--- src/rtl/mm_stage_pkg.sv ---
// Shared types for the memory-access stage.
// Word/register typedefs, MEM FSM states, writeback source select.
package mm_stage_pkg;

    typedef logic [31:0] word_t;
    typedef logic [4:0]  regbits_t;

    typedef enum logic [1:0] {
        IDLE,
        ACCESS,
        DONE
    } mmstate_t;

    typedef enum logic [1:0] {
        MTR_ALU = 2'd0,
        MTR_MEM = 2'd1,
        MTR_NPC = 2'd2
    } memtoreg_t;

    // Non-load writeback source; 3 is unused and falls back to ALUOut.
    function automatic word_t wsel(
        input memtoreg_t m,
        input word_t     alu,
        input word_t     npc
    );
        return (m == MTR_NPC) ? npc : alu;
    endfunction

endpackage

--- src/rtl/mm_stage_if.sv ---
// Data-cache request/response bundle plus coherence invalidate.
// master: stage side (drives REN/WEN/addr/store); slave: cache side.
interface mm_stage_if;
    import mm_stage_pkg::*;

    logic  dmemREN;
    logic  dmemWEN;
    word_t dmemaddr;
    word_t dmemstore;
    logic  dhit;
    word_t dmemload;
    logic  ccinv;
    word_t ccsnoopaddr;

    modport master (
        output dmemREN, dmemWEN, dmemaddr, dmemstore,
        input  dhit, dmemload, ccinv, ccsnoopaddr
    );

    modport slave (
        input  dmemREN, dmemWEN, dmemaddr, dmemstore,
        output dhit, dmemload, ccinv, ccsnoopaddr
    );

endinterface

--- src/rtl/mm_stage_link_reg.sv ---
// LL/SC link register: set by LL, killed by SC, store or snoop.
// Ports: CLK, RST, set/clr/st/snoop strobes, addresses, match out.
module mm_stage_link_reg
    import mm_stage_pkg::*;
(
    input  logic  CLK,
    input  logic  RST,
    input  logic  set,
    input  logic  clr,
    input  logic  st,
    input  logic  snoop,
    input  word_t addr,
    input  word_t snoop_addr,
    input  word_t cmp_addr,
    output logic  match
);

    word_t link_addr;
    logic  link_valid;
    word_t nxt_addr;
    logic  kill;

    // A snoop that lands with an LL must be checked against the
    // address being linked, so the invalidate beats the set.
    assign nxt_addr = set ? addr : link_addr;
    assign kill = clr
                | (st & (addr == link_addr))
                | (snoop & (snoop_addr == nxt_addr));

    always_ff @(posedge CLK or posedge RST) begin
        if (RST) begin
            link_valid <= 1'b0;
            link_addr  <= '0;
        end else begin
            if (set)
                link_addr <= addr;
            if (kill)
                link_valid <= 1'b0;
            else if (set)
                link_valid <= 1'b1;
        end
    end

    assign match = link_valid & (link_addr == cmp_addr);

endmodule

--- src/rtl/mm_stage.sv ---
// Memory stage: dcache access FSM, MEM/WB register, LL/SC link.
// Ports: EX/MEM fields in, dcache bundle (dc), WB fields and stall out.
module mm_stage
    import mm_stage_pkg::*;
#(
    parameter int MAX_WAIT = 255
) (
    input  logic       CLK,
    input  logic       RST,
    input  regbits_t   rd,
    input  logic       RegWEN,
    input  logic [1:0] MemtoReg,
    input  logic       dRENi,
    input  logic       dWENi,
    input  logic       is_ll,
    input  logic       is_sc,
    input  logic       halt,
    input  word_t      ALUOut,
    input  word_t      store,
    input  word_t      npc,
    mm_stage_if.master dc,
    output logic       mm_stall,
    output logic       wb_valid,
    output logic       wb_RegWEN,
    output regbits_t   wb_rd,
    output word_t      wb_wdat,
    output logic       wb_halt,
    output logic       mm_err
);

    localparam int CW = (MAX_WAIT > 1) ? $clog2(MAX_WAIT) : 1;

    mmstate_t  state;
    logic [CW-1:0] cnt;

    regbits_t  h_rd;
    logic      h_regwen;
    memtoreg_t h_mtr;
    word_t     h_alu;
    word_t     h_store;
    word_t     h_npc;
    logic      h_ll;
    logic      h_sc;
    logic      h_ren;
    logic      h_wen;
    logic      wb_regwen_q;

    logic idle;
    logic acc;
    logic hit;
    logic link_match;
    logic sc_fail;
    logic mem_op;

    assign idle    = (state == IDLE);
    assign acc     = (state == ACCESS);
    assign hit     = acc & dc.dhit;
    assign sc_fail = is_sc & ~link_match;
    assign mem_op  = (dRENi | dWENi) & ~sc_fail;

    mm_stage_link_reg u_link (
        .CLK        (CLK),
        .RST        (RST),
        .set        (hit & h_ll),
        .clr        ((idle & sc_fail) | (hit & h_sc)),
        .st         (hit & h_wen & ~h_sc),
        .snoop      (dc.ccinv),
        .addr       (h_alu),
        .snoop_addr (dc.ccsnoopaddr),
        .cmp_addr   (ALUOut),
        .match      (link_match)
    );

    always_ff @(posedge CLK or posedge RST) begin
        if (RST) begin
            state       <= IDLE;
            cnt         <= '0;
            h_rd        <= '0;
            h_regwen    <= 1'b0;
            h_mtr       <= MTR_ALU;
            h_alu       <= '0;
            h_store     <= '0;
            h_npc       <= '0;
            h_ll        <= 1'b0;
            h_sc        <= 1'b0;
            h_ren       <= 1'b0;
            h_wen       <= 1'b0;
            wb_valid    <= 1'b0;
            wb_regwen_q <= 1'b0;
            wb_rd       <= '0;
            wb_wdat     <= '0;
            wb_halt     <= 1'b0;
            mm_err      <= 1'b0;
        end else begin
            unique case (state)
                IDLE: begin
                    if (halt)
                        wb_halt <= 1'b1;
                    if (mem_op) begin
                        h_rd     <= rd;
                        h_regwen <= RegWEN;
                        h_mtr    <= memtoreg_t'(MemtoReg);
                        h_alu    <= ALUOut;
                        h_store  <= store;
                        h_npc    <= npc;
                        h_ll     <= is_ll;
                        h_sc     <= is_sc;
                        h_ren    <= dRENi;
                        h_wen    <= dWENi;
                        wb_valid <= 1'b0;
                        cnt      <= '0;
                        state    <= ACCESS;
                    end else begin
                        wb_valid    <= 1'b1;
                        wb_rd       <= rd;
                        wb_regwen_q <= RegWEN;
                        wb_wdat     <= sc_fail ? '0 :
                            wsel(memtoreg_t'(MemtoReg), ALUOut, npc);
                    end
                end
                ACCESS: begin
                    if (dc.dhit) begin
                        wb_valid    <= 1'b1;
                        wb_rd       <= h_rd;
                        wb_regwen_q <= h_regwen;
                        wb_wdat     <= h_ren ? dc.dmemload :
                                       h_sc  ? 32'd1 :
                                       wsel(h_mtr, h_alu, h_npc);
                        cnt         <= '0;
                        state       <= DONE;
                    end else if (cnt == CW'(MAX_WAIT - 1)) begin
                        mm_err   <= 1'b1;
                        wb_valid <= 1'b0;
                        cnt      <= '0;
                        state    <= IDLE;
                    end else begin
                        cnt <= cnt + 1'b1;
                    end
                end
                DONE: begin
                    // Upstream still presents the finished op here.
                    wb_valid <= 1'b0;
                    state    <= IDLE;
                end
                default: state <= IDLE;
            endcase
        end
    end

    assign dc.dmemREN   = acc & h_ren;
    assign dc.dmemWEN   = acc & h_wen;
    assign dc.dmemaddr  = acc ? h_alu : '0;
    assign dc.dmemstore = acc ? h_store : '0;

    assign mm_stall  = acc | (idle & mem_op);
    assign wb_RegWEN = wb_regwen_q & wb_valid;

endmodule

--- src/flat_wrapper.sv ---
// flat-port wrapper written by rule: the top's interface ports become plain ports
module mm_stage_flat import mm_stage_pkg::*;
#(
    parameter int MAX_WAIT = 255
)
  (CLK, RST, rd, RegWEN, MemtoReg, dRENi, dWENi, is_ll, is_sc, halt, ALUOut, store, npc, mm_stall, wb_valid, wb_RegWEN, wb_rd, wb_wdat, wb_halt, mm_err, dc_dmemREN, dc_dmemWEN, dc_dmemaddr, dc_dmemstore, dc_dhit, dc_dmemload, dc_ccinv, dc_ccsnoopaddr);
  mm_stage_if dc_i ();
  input  logic CLK;
  input  logic RST;
  input  regbits_t rd;
  input  logic RegWEN;
  input  logic [1:0] MemtoReg;
  input  logic dRENi;
  input  logic dWENi;
  input  logic is_ll;
  input  logic is_sc;
  input  logic halt;
  input  word_t ALUOut;
  input  word_t store;
  input  word_t npc;
  output logic mm_stall;
  output logic wb_valid;
  output logic wb_RegWEN;
  output regbits_t wb_rd;
  output word_t wb_wdat;
  output logic wb_halt;
  output logic mm_err;
  output wire logic [$bits(dc_i.dmemREN)-1:0] dc_dmemREN;
  output wire logic [$bits(dc_i.dmemWEN)-1:0] dc_dmemWEN;
  output wire logic [$bits(dc_i.dmemaddr)-1:0] dc_dmemaddr;
  output wire logic [$bits(dc_i.dmemstore)-1:0] dc_dmemstore;
  input wire logic [$bits(dc_i.dhit)-1:0] dc_dhit;
  input wire logic [$bits(dc_i.dmemload)-1:0] dc_dmemload;
  input wire logic [$bits(dc_i.ccinv)-1:0] dc_ccinv;
  input wire logic [$bits(dc_i.ccsnoopaddr)-1:0] dc_ccsnoopaddr;
  assign dc_dmemREN = dc_i.dmemREN;
  assign dc_dmemWEN = dc_i.dmemWEN;
  assign dc_dmemaddr = dc_i.dmemaddr;
  assign dc_dmemstore = dc_i.dmemstore;
  assign dc_i.dhit = dc_dhit;
  assign dc_i.dmemload = dc_dmemload;
  assign dc_i.ccinv = dc_ccinv;
  assign dc_i.ccsnoopaddr = dc_ccsnoopaddr;
  mm_stage #(.MAX_WAIT(MAX_WAIT)) u_core (.CLK(CLK), .RST(RST), .rd(rd), .RegWEN(RegWEN), .MemtoReg(MemtoReg), .dRENi(dRENi), .dWENi(dWENi), .is_ll(is_ll), .is_sc(is_sc), .halt(halt), .ALUOut(ALUOut), .store(store), .npc(npc), .dc(dc_i), .mm_stall(mm_stall), .wb_valid(wb_valid), .wb_RegWEN(wb_RegWEN), .wb_rd(wb_rd), .wb_wdat(wb_wdat), .wb_halt(wb_halt), .mm_err(mm_err));
endmodule
--- config.mk ---
export PLATFORM = ihp-sg13g2
export DESIGN_NAME = mm_stage_flat
export DESIGN_NICKNAME = d
export VERILOG_FILES = /design/src/rtl/mm_stage_pkg.sv /design/src/rtl/mm_stage_if.sv /design/src/rtl/mm_stage_link_reg.sv /design/src/rtl/mm_stage.sv /design/src/flat_wrapper.sv
export SDC_FILE = /design/constraint.sdc
export NUM_CORES = 1
export LEC_CHECK = 0
export ABC_AREA = 1
export ABC_CLOCK_PERIOD_IN_PS = 4600
export BUFFER_PORTS_ARGS = -buffer_cell sg13g2_buf_2
export CORE_ASPECT_RATIO = 1.5
export CORE_MARGIN = 20
export CORE_UTILIZATION = 50
export DETAILED_ROUTE_END_ITERATION = 12
export PLACE_DENSITY = 0.78
export SYNTH_ARGS = -nofsm -noshare
export SYNTH_HDL_FRONTEND = slang
export SYNTH_SLANG_ARGS = --single-unit
--- constraint.sdc ---
create_clock -name CLK -period 4.6 [get_ports CLK]
set_input_delay 0.92 -clock CLK [delete_from_list [all_inputs] [get_ports CLK]]
set_output_delay 0.92 -clock CLK [all_outputs]
set_load 0.05 [all_outputs]
==> results of run 1 <==
[synthesized netlist by cell type (all sizes together)]
master / number
nand2: 451
o21ai: 143
a21o: 1
nand3b: 8
a21oi: 48
a221oi: 1
dfrbpq: 192
nor2: 133
or2: 1
xor2: 14
nor2b: 32
nor4: 3
xnor2: 23
buf: 86
nor3: 5
nand4: 11
a22oi: 52
nand2b: 20
nand3: 115
inv: 160
[where the power goes]
| group | switching, uW | internal, uW | total, uW |
|---|---|---|---|
| Sequential | 275 | 3020 | 3300 |
| Clock | 518 | 1030 | 1550 |
| Combinational | 1400 | 672 | 2080 |
| Total | 2200 | 4730 | 6920 |
[kinds of logic (layout without fill, tap and decap cells)]
group                  count (synthesis)  count (layout)  share of synthesized area, %
buffers and inverters                246             643                          9.64
XOR/XNOR                              37              37                          2.63
AO/OA/AOI/OAI                        245             245                          11.4
flip-flops                           192             192                          46.1
AND/OR/NAND/NOR                      779             779                          30.3
[state kept, by name, indices dropped and copies added (netlist names)]
name,count
u_core.cnt,8
u_core.h_alu,32
u_core.h_ll,1
u_core.h_mtr,2
u_core.h_npc,32
u_core.h_rd,5
u_core.h_regwen,1
u_core.h_ren,1
u_core.h_sc,1
u_core.h_store,32
u_core.h_wen,1
u_core.mm_err,1
u_core.state,2
u_core.u_link.link_addr,32
u_core.u_link.link_valid,1
u_core.wb_halt,1
u_core.wb_rd,5
u_core.wb_regwen_q,1
u_core.wb_valid,1
u_core.wb_wdat,32
[path summary, 6_finish.rpt]
kind	from	endpoint	slack, ns	depth (start not counted)
max in group asynchronous	RST	u_core.wb_wdat[23]	2.47	7
worst max-delay path	ALUOut[4]	mm_stall	1.58	13
worst min-delay path	u_core.mm_err	u_core.mm_err	0.28	1
worst min register to register	u_core.mm_err	u_core.mm_err	0.28	1
min in group asynchronous	RST	u_core.u_link.link_addr[29]	0.95	2
worst max register to register	u_core.u_link.link_addr[8]	u_core.h_npc[24]	2.34	15
[through the flow]
stage          utilization (%)  hold slack (ns)  cells
2_1_floorplan                -            0.265   1499
3_3_place_gp              57.7            0.271   1847
3_5_place_dp              57.7            0.276   1847
4_1_cts                   61.5            0.286   1896
5_1_grt                   61.5            0.302   1896
6_report                  61.5            0.282   1896
[final cells by class]
cell class,instances,area [um^2]
fillers,2183,15300
multi-input cells,1061,9040
flip-flops and latches,192,9410
repair buffers,434,3670
clock buffers,49,1500
inverters,160,887
[per-layer routing]
| metal | wire [um] | up-vias | track usage [%] | part of all wire, % |
|---|---|---|---|---|
| Metal5 | 85 | - | 0 | 0.15 |
| Metal2 | 27400 | 5418 | 30.6 | 49 |
| Metal1 | - | 5748 | - | - |
| Metal4 | 3550 | 10 | 0.869 | 6.4 |
| Metal3 | 24600 | 505 | 19.3 | 44 |
==> flow_metrics.py, run 1 <==
metrics = {
    "critical_path": {
        "critPathMostFrequentCell": "nand2_1",
        "crit_fanout": 7,
        "crit_buf_inv": 3,
        "cp-end-kind": "output pin",
        "criticalPathCategory": "primary input to output pin",
        "crit_path_max_incr_delay_ns": 0.17,
        "cpLargestDelayFamily": "simple AND/OR/NAND/NOR gates",
        "path_cells": "buf_2, xnor2_1, nand2_1, nor3_1, nand2_1, nor2_1, nand2_1, nand2_1, nand2_2, nand2_2, nand2_2, inv_1, buf_2",
        "cp.required_ns": 3.68,
        "critPathArrivalTime_ns": 2.10,
        "critPathSlowestCell": "xnor2_1",
        "start_kind": "primary input",
    },
    "layout": {
        "nNetsFinal": 2075,
        "syn2layout_area_growth_pct": 20.0,
        "mostFrequentLayoutCells": "nand2_1, buf_2, dfrbpq_1, inv_1, buf_1",
        "n_antenna_cell": 0,
        "layout_commonest_cell": "nand2_1",
        "design_area_um2": 24500,
        "drive_gt1_share_pct": 19.6,
    },
    "placed_design": {
        "portBuffers": 284,
        "finalWeightedCongestion": 0.572,
        "place_worst_setup_slack_ns": 1.61,
        "placed_area_um2": 23000,
        "dp_hpwl_um": 46400,
    },
    "route": {
        "vias_per_cell": 6.16,
        "wire_per_inst_um": 29.3,
        "vias": 11700,
        "routed_wl_um": 55600,
        "ant_nets": 0,
        "drt-initial-drc-count": 944,
        "drc_errors": 0,
        "dr.pass1.iters": 5,
    },
    "global_routing": {
        "grt_max_degree": 17,
        "first_global_vias": 11400,
        "overflow": 0,
        "grt_util_all_layers_pct": 12.4,
        "antenna_found_initial": 0,
        "grt_pass1_wl_um": 81600,
    },
    "sta": {
        "finalMaxSlewViolations": 0,
        "tns_ns": 0,
        "hold_violations": 0,
        "drv_fanout": 1,
        "fmaxAchievable_mhz": 331,
        "finalCriticalPeriod_ns": 3.02,
        "final-setup-viol-count": 0,
        "relSlewSlack_pct": 82.5,
        "fin_worst_skew_ns": 0.0110,
        "period_share_pct": 65.7,
        "rsz0062_at_grt": "false",
        "fin_ws_ns": 1.58,
        "timing_worst_slew_pin_value_ns": 0.438,
    },
    "floorplan": {
        "coreArea_um2": 39800,
        "taps": 0,
        "die_w_um": 205,
        "ios": 285,
        "fp.dieH_um": 287,
        "die_area_um2": 58900,
        "initial_utilization_pct": 51.3,
        "rows": 64,
    },
    "yosys": {
        "ys_ff_latch": 192,
        "ys_seq_area_share_pct": 46.1,
        "synth.cell_area_um2": 20400,
        "syn_inst": 1499,
        "syn_nets": 1676,
        "ys_types": 29,
        "synth_top_area_cell": "dfrbpq_1",
        "synth_area_leaders": "dfrbpq_1, nand2_1, o21ai_1",
        "avgSynthCellArea_um2": 13.6,
        "synth_top_area_share_pct": 46.1,
        "ys.warnings.count": 1,
    },
    "clock_network": {
        "clock-root-buffer": "buf_8",
        "cts.sink_count": 192,
        "ctsResizeCount": 0,
        "clock_latency_ns": 0.38,
        "cts_buffers": 49,
        "cts_buffer_depth": 3,
        "cts_tree": "done",
        "ctsHtreeMaxLevel": 5,
        "clkTransAtPathRegs_ns": 0.03,
        "cts_setup_buffers": 0,
        "holdBufCountCts": 0,
    },
    "run_status": {
        "status": "finished, violations left",
        "violations": "fanout limit",
    },
    "min_path": {
        "hold_path_class": "flop to flop",
    },
    "power": {
        "power_uw": 6920,
        "max-vdd-ir-drop_mv": 4.08,
        "leakage_uw": 1.10,
        "p_per_area_nw_per_um2": 283,
    },
    "flow_run": {
        "drv_cap": 0,
    },
}
(Power assumes the default switching activity.)
==> inputs of run 2 (changes only) <==
--- a/config.mk
+++ b/config.mk
@@ -6,13 +6,13 @@
 export NUM_CORES = 1
 export LEC_CHECK = 0
 export ABC_AREA = 1
-export ABC_CLOCK_PERIOD_IN_PS = 4600
+export ABC_CLOCK_PERIOD_IN_PS = 2900
 export BUFFER_PORTS_ARGS = -buffer_cell sg13g2_buf_2
 export CORE_ASPECT_RATIO = 1.5
 export CORE_MARGIN = 20
-export CORE_UTILIZATION = 50
+export CORE_UTILIZATION = 56
 export DETAILED_ROUTE_END_ITERATION = 12
-export PLACE_DENSITY = 0.78
+export PLACE_DENSITY = 0.83
 export SYNTH_ARGS = -nofsm -noshare
 export SYNTH_HDL_FRONTEND = slang
 export SYNTH_SLANG_ARGS = --single-unit
==> constraint.sdc (replaced) <==
create_clock -name CLK -period 2.9 [get_ports CLK]
set_input_delay 0.58 -clock CLK [delete_from_list [all_inputs] [get_ports CLK]]
set_output_delay 0.58 -clock CLK [all_outputs]
set_load 0.05 [all_outputs]
==> flow_metrics.py, run 2 (synthesis results as in run 1) <==
metrics = {
    "critical_path": {
        "crit_fanout": 8,
        "critPathArrivalTime_ns": 1.80,
        "crit_path_max_incr_delay_ns": 0.22,
        "criticalPathCategory": "flop to output pin",
        "cp-end-kind": "output pin",
        "critPathMostFrequentCell": "buf_1",
        "crit_buf_inv": 6,
        "path_cells": "inv_1, nand2_1, buf_1, buf_1, buf_1, buf_1, nor2b_1, buf_2",
        "cpLargestDelayFamily": "buffers and inverters",
        "start_kind": "flop",
        "critPathSlowestCell": "nand2_1",
        "cp.required_ns": 2.32,
    },
    "clock_network": {
        "cts_buffer_depth": 3,
        "cts_tree": "done",
        "clock_latency_ns": 0.39,
        "cts_buffers": 49,
        "ctsResizeCount": 0,
        "cts.sink_count": 192,
        "ctsHtreeMaxLevel": 5,
        "cts_setup_buffers": 0,
        "clkTransAtPathRegs_ns": 0.03,
        "holdBufCountCts": 0,
        "clock-root-buffer": "buf_8",
    },
    "floorplan": {
        "coreArea_um2": 35900,
        "rows": 61,
        "taps": 0,
        "ios": 285,
        "fp.dieH_um": 274,
        "die_area_um2": 53600,
        "initial_utilization_pct": 56.9,
        "die_w_um": 196,
    },
    "power": {
        "power_uw": 11000,
        "leakage_uw": 0.854,
        "p_per_area_nw_per_um2": 447,
        "max-vdd-ir-drop_mv": 10.4,
    },
    "global_routing": {
        "grt_pass1_wl_um": 79700,
        "overflow": 0,
        "antenna_found_initial": 0,
        "grt_util_all_layers_pct": 13.2,
        "grt_max_degree": 17,
        "first_global_vias": 11200,
    },
    "route": {
        "vias_per_cell": 6.15,
        "drc_errors": 0,
        "dr.pass1.iters": 5,
        "wire_per_inst_um": 28.6,
        "vias": 11700,
        "ant_nets": 0,
        "routed_wl_um": 54400,
        "drt-initial-drc-count": 804,
    },
    "sta": {
        "drv_fanout": 1,
        "fin_hold_ws_ns": 0.284,
        "finalMaxSlewViolations": 0,
        "fmaxAchievable_mhz": 419,
        "final-setup-viol-count": 0,
        "tns_ns": 0,
        "relSlewSlack_pct": 83.4,
        "finalCriticalPeriod_ns": 2.38,
        "rsz0062_at_grt": "false",
        "hold_violations": 0,
        "period_share_pct": 82.2,
        "timing_worst_slew_pin_value_ns": 0.416,
        "fin_worst_skew_ns": 0.0203,
    },
    "layout": {
        "nNetsFinal": 2082,
        "drive_gt1_share_pct": 19.9,
        "syn2layout_area_growth_pct": 20.4,
        "mostFrequentLayoutCells": "nand2_1, buf_2, dfrbpq_1, inv_1, buf_1",
        "post-route-util_pct": 68.5,
        "layout_commonest_cell": "nand2_1",
        "fill_cells": 1821,
        "n_antenna_cell": 0,
        "fin_cells": 1903,
    },
    "flow_run": {
        "drv_cap": 0,
    },
    "run_status": {
        "violations": "fanout limit",
        "status": "finished, violations left",
    },
    "placed_design": {
        "finalWeightedCongestion": 0.575,
        "dp.cells": 1854,
        "portBuffers": 284,
        "dp_hpwl_um": 45400,
    },
    "min_path": {
        "hold_path_class": "flop to flop",
    },
}
## run 2: cell count changes in the layout (fill, tap and decap cells not counted), sizes merged
cell,previous run,this run
buf,483,490
## run 2: tightest hold or removal path, stage by stage, from the launching register on
cell	delay (ns)
dfrbpq_1	0.17
nand2_1	0.04
o21ai_1	0.04
## run 2: stage by stage
step | instance area (um^2) | setup WS, ns
CTS | 24600 | 0.478
floorplan | 20400 | 0.457
finish | 24600 | 0.515
global placement | 23100 | 0.636
global route | 24600 | 0.324
detailed placement | 23100 | 0.631
## run 2: final cells by class
| cell class | count | area, um^2 | area share (%) |
|---|---|---|---|
| sequential | 192 | 9410 | 38.3 |
| multi-input combinational | 1061 | 9040 | 36.8 |
| clock buffer | 49 | 1500 | 6.12 |
| timing repair buffer | 441 | 3740 | 15.2 |
| inverter | 160 | 889 | 3.62 |
## run 2: final timing paths
path,startpoint,endpoint,slack [ns],cells after the start
worst min-delay path,u_core.h_store[26],u_core.h_store[26],0.28,2
worst max register to register,u_core.state[0],u_core.u_link.link_valid,0.83,15
min in group asynchronous,RST,u_core.h_npc[2],0.62,3
worst max-delay path,u_core.state[1],dc_dmemstore[28],0.52,8
worst min register to register,u_core.h_store[26],u_core.h_store[26],0.28,2
max in group asynchronous,RST,u_core.h_store[22],1.54,6
## run 2: where the power goes
| part | internal, uW | switching [uW] | total (uW) |
|---|---|---|---|
| logic | 1070 | 2240 | 3320 |
| registers | 4790 | 445 | 5240 |
| clock network | 1640 | 797 | 2440 |
| total | 7500 | 3490 | 11000 |
## run 2: per-layer routing
layer   vias up  wire length, um  track usage [%]
Metal1     5752                -                -
Metal2     5420            26400             33.5
Metal3      529            23600             19.9
Metal4        0             4340            0.922
Metal5        -                0                0
==> inputs of run 3 (changes only) <==
--- a/config.mk
+++ b/config.mk
@@ -6,7 +6,7 @@
 export NUM_CORES = 1
 export LEC_CHECK = 0
 export ABC_AREA = 1
-export ABC_CLOCK_PERIOD_IN_PS = 2900
+export ABC_CLOCK_PERIOD_IN_PS = 2430
 export BUFFER_PORTS_ARGS = -buffer_cell sg13g2_buf_2
 export CORE_ASPECT_RATIO = 1.5
 export CORE_MARGIN = 20
==> constraint.sdc (replaced) <==
create_clock -name CLK -period 2.43 [get_ports CLK]
set_input_delay 0.486 -clock CLK [delete_from_list [all_inputs] [get_ports CLK]]
set_output_delay 0.486 -clock CLK [all_outputs]
set_load 0.05 [all_outputs]
==> flow_metrics.py, run 3 (synthesis results as in run 1) <==
metrics = {
    "critical_path": {
        "cp-end-kind": "output pin",
        "critPathMostFrequentCell": "buf_1",
        "cpLargestDelayFamily": "buffers and inverters",
        "crit_fanout": 8,
        "critPathSlowestCell": "dfrbpq_1",
        "reg2reg_to": "u_core.u_link.link_valid",
        "reg2reg_depth": 15,
        "criticalPathCategory": "flop to output pin",
        "crit_buf_inv": 6,
        "cp.required_ns": 1.94,
        "rrSetupSlack_ns": 0.43,
        "path_cells": "inv_1, nand2_2, buf_1, buf_1, buf_1, buf_1, nor2_1, buf_2",
        "critPathArrivalTime_ns": 1.74,
        "crit_path_max_incr_delay_ns": 0.20,
        "start_kind": "flop",
        "regToRegStartpoint": "u_core.state[0]",
    },
    "route": {
        "wl_metal2_um": 26800,
        "wl_metal4_um": 5060,
        "routed_wl_um": 55500,
        "dr.pass1.iters": 5,
        "ant_nets": 0,
        "metal3_length_um": 23600,
        "wire_per_inst_um": 28.9,
        "drt-initial-drc-count": 773,
        "top_layer_used": "Metal5",
        "drc_errors": 0,
        "vias": 11800,
        "vias_per_cell": 6.13,
    },
    "placed_design": {
        "dp_hpwl_um": 46000,
        "finalWeightedCongestion": 0.579,
        "dp.cells": 1873,
        "portBuffers": 284,
        "place_worst_setup_slack_ns": 0.335,
    },
    "sta": {
        "tns_ns": 0,
        "final-setup-viol-count": 0,
        "fin_ws_ns": 0.200,
        "hold_violations": 0,
        "fin_worst_skew_ns": 0.00846,
        "fmaxAchievable_mhz": 448,
        "drv_fanout": 1,
        "rsz0062_at_grt": "false",
        "timing_worst_slew_pin_value_ns": 0.382,
        "period_share_pct": 91.8,
        "finalMaxSlewViolations": 0,
        "finalCriticalPeriod_ns": 2.23,
        "relSlewSlack_pct": 84.8,
    },
    "clock_network": {
        "clkTransAtPathRegs_ns": 0.03,
        "cts_buffers": 49,
        "holdBufCountCts": 0,
        "cts.sink_count": 192,
        "cts_tree": "done",
        "ctsHtreeMaxLevel": 5,
        "clock-root-buffer": "buf_8",
        "cts_setup_buffers": 0,
        "cts_buffer_depth": 3,
        "ctsResizeCount": 0,
        "clock_latency_ns": 0.38,
    },
    "layout": {
        "drive_gt1_share_pct": 20.3,
        "nNetsFinal": 2101,
        "fin_cells": 1922,
        "layout_commonest_cell": "nand2_1",
        "syn2layout_area_growth_pct": 21.2,
        "mostFrequentLayoutCells": "nand2_1, buf_2, dfrbpq_1, buf_1, inv_1",
        "n_antenna_cell": 0,
    },
    "floorplan": {
        "ios": 285,
        "fp.dieH_um": 274,
        "coreArea_um2": 35900,
        "taps": 0,
        "die_w_um": 196,
        "initial_utilization_pct": 56.9,
        "die_area_um2": 53600,
        "rows": 61,
    },
    "flow_run": {
        "drv_cap": 0,
    },
    "run_status": {
        "status": "finished, violations left",
        "violations": "fanout limit",
    },
    "global_routing": {
        "grt_pass1_wl_um": 81700,
        "overflow": 0,
        "antenna_found_initial": 0,
        "grt_util_all_layers_pct": 13.4,
        "grt_max_degree": 17,
        "first_global_vias": 11300,
    },
    "min_path": {
        "min_from": "store[17]",
        "min_to": "u_core.h_store[17]",
        "hold_path_depth": 3,
        "hold_path_class": "primary input to flop",
    },
    "power": {
        "leakage_uw": 0.856,
        "p_per_area_nw_per_um2": 533,
        "max-vdd-ir-drop_mv": 11.4,
    },
}
-- run 3: cell count changes in the layout (fill, tap and decap cells not counted) --
cell	previous run	this run
buf_1	151	160
nand2_2	27	28
nand2_1	424	423
buf_2	288	298
-- run 3: metrics by stage --
stage	hold WS [ns]	total power, uW	area, um^2	util (%)
after floorplan	0.265	8890	20400	-
after detailed placement	0.281	10200	23200	64.8
after CTS	0.257	13100	24700	69.0
after global routing	0.247	13700	24700	69.0
final	0.280	13200	24700	69.0
after global placement	0.271	10100	23200	64.8
-- run 3: worst max-delay path by stage --
stage / from / end / slack, ns / cells past startpoint
after global routing: u_core.state[1] / dc_dmemstore[7] / 0.07 / 8
final: u_core.state[1] / dc_dmemstore[7] / 0.20 / 8
after detailed placement: dc_dhit / u_core.u_link.link_valid / 0.33 / 14
after CTS: u_core.state[1] / dc_dmemstore[7] / 0.15 / 8
after floorplan: RST / u_core.cnt[0] / 0.08 / 1
after global placement: dc_dhit / u_core.u_link.link_valid / 0.35 / 13
-- run 3: per-layer routing --
metal   up-vias  GRT usage, %
Metal5        -             0
Metal4       10          1.39
Metal3      559          20.2
Metal2     5409          33.8
Metal1     5803             -
-- run 3: worst min-delay path, stage by stage --
cell and delay [ns]:
buf_2 0.06, inv_1 0.03, o21ai_1 0.05
-- run 3: area by class of cell --
class	instances	area, um^2
clock buffer	49	1500
fill	1780	11100
inverter	160	889
multi-input combinational	1061	9040
sequential	192	9410
timing repair buffer	460	3890
-- run 3: where the power goes --
group          internal (uW)  total [uW]  switching [uW]
logic                   1300        3980            2680
clock network           1950        2950             992
registers               5720        6250             534
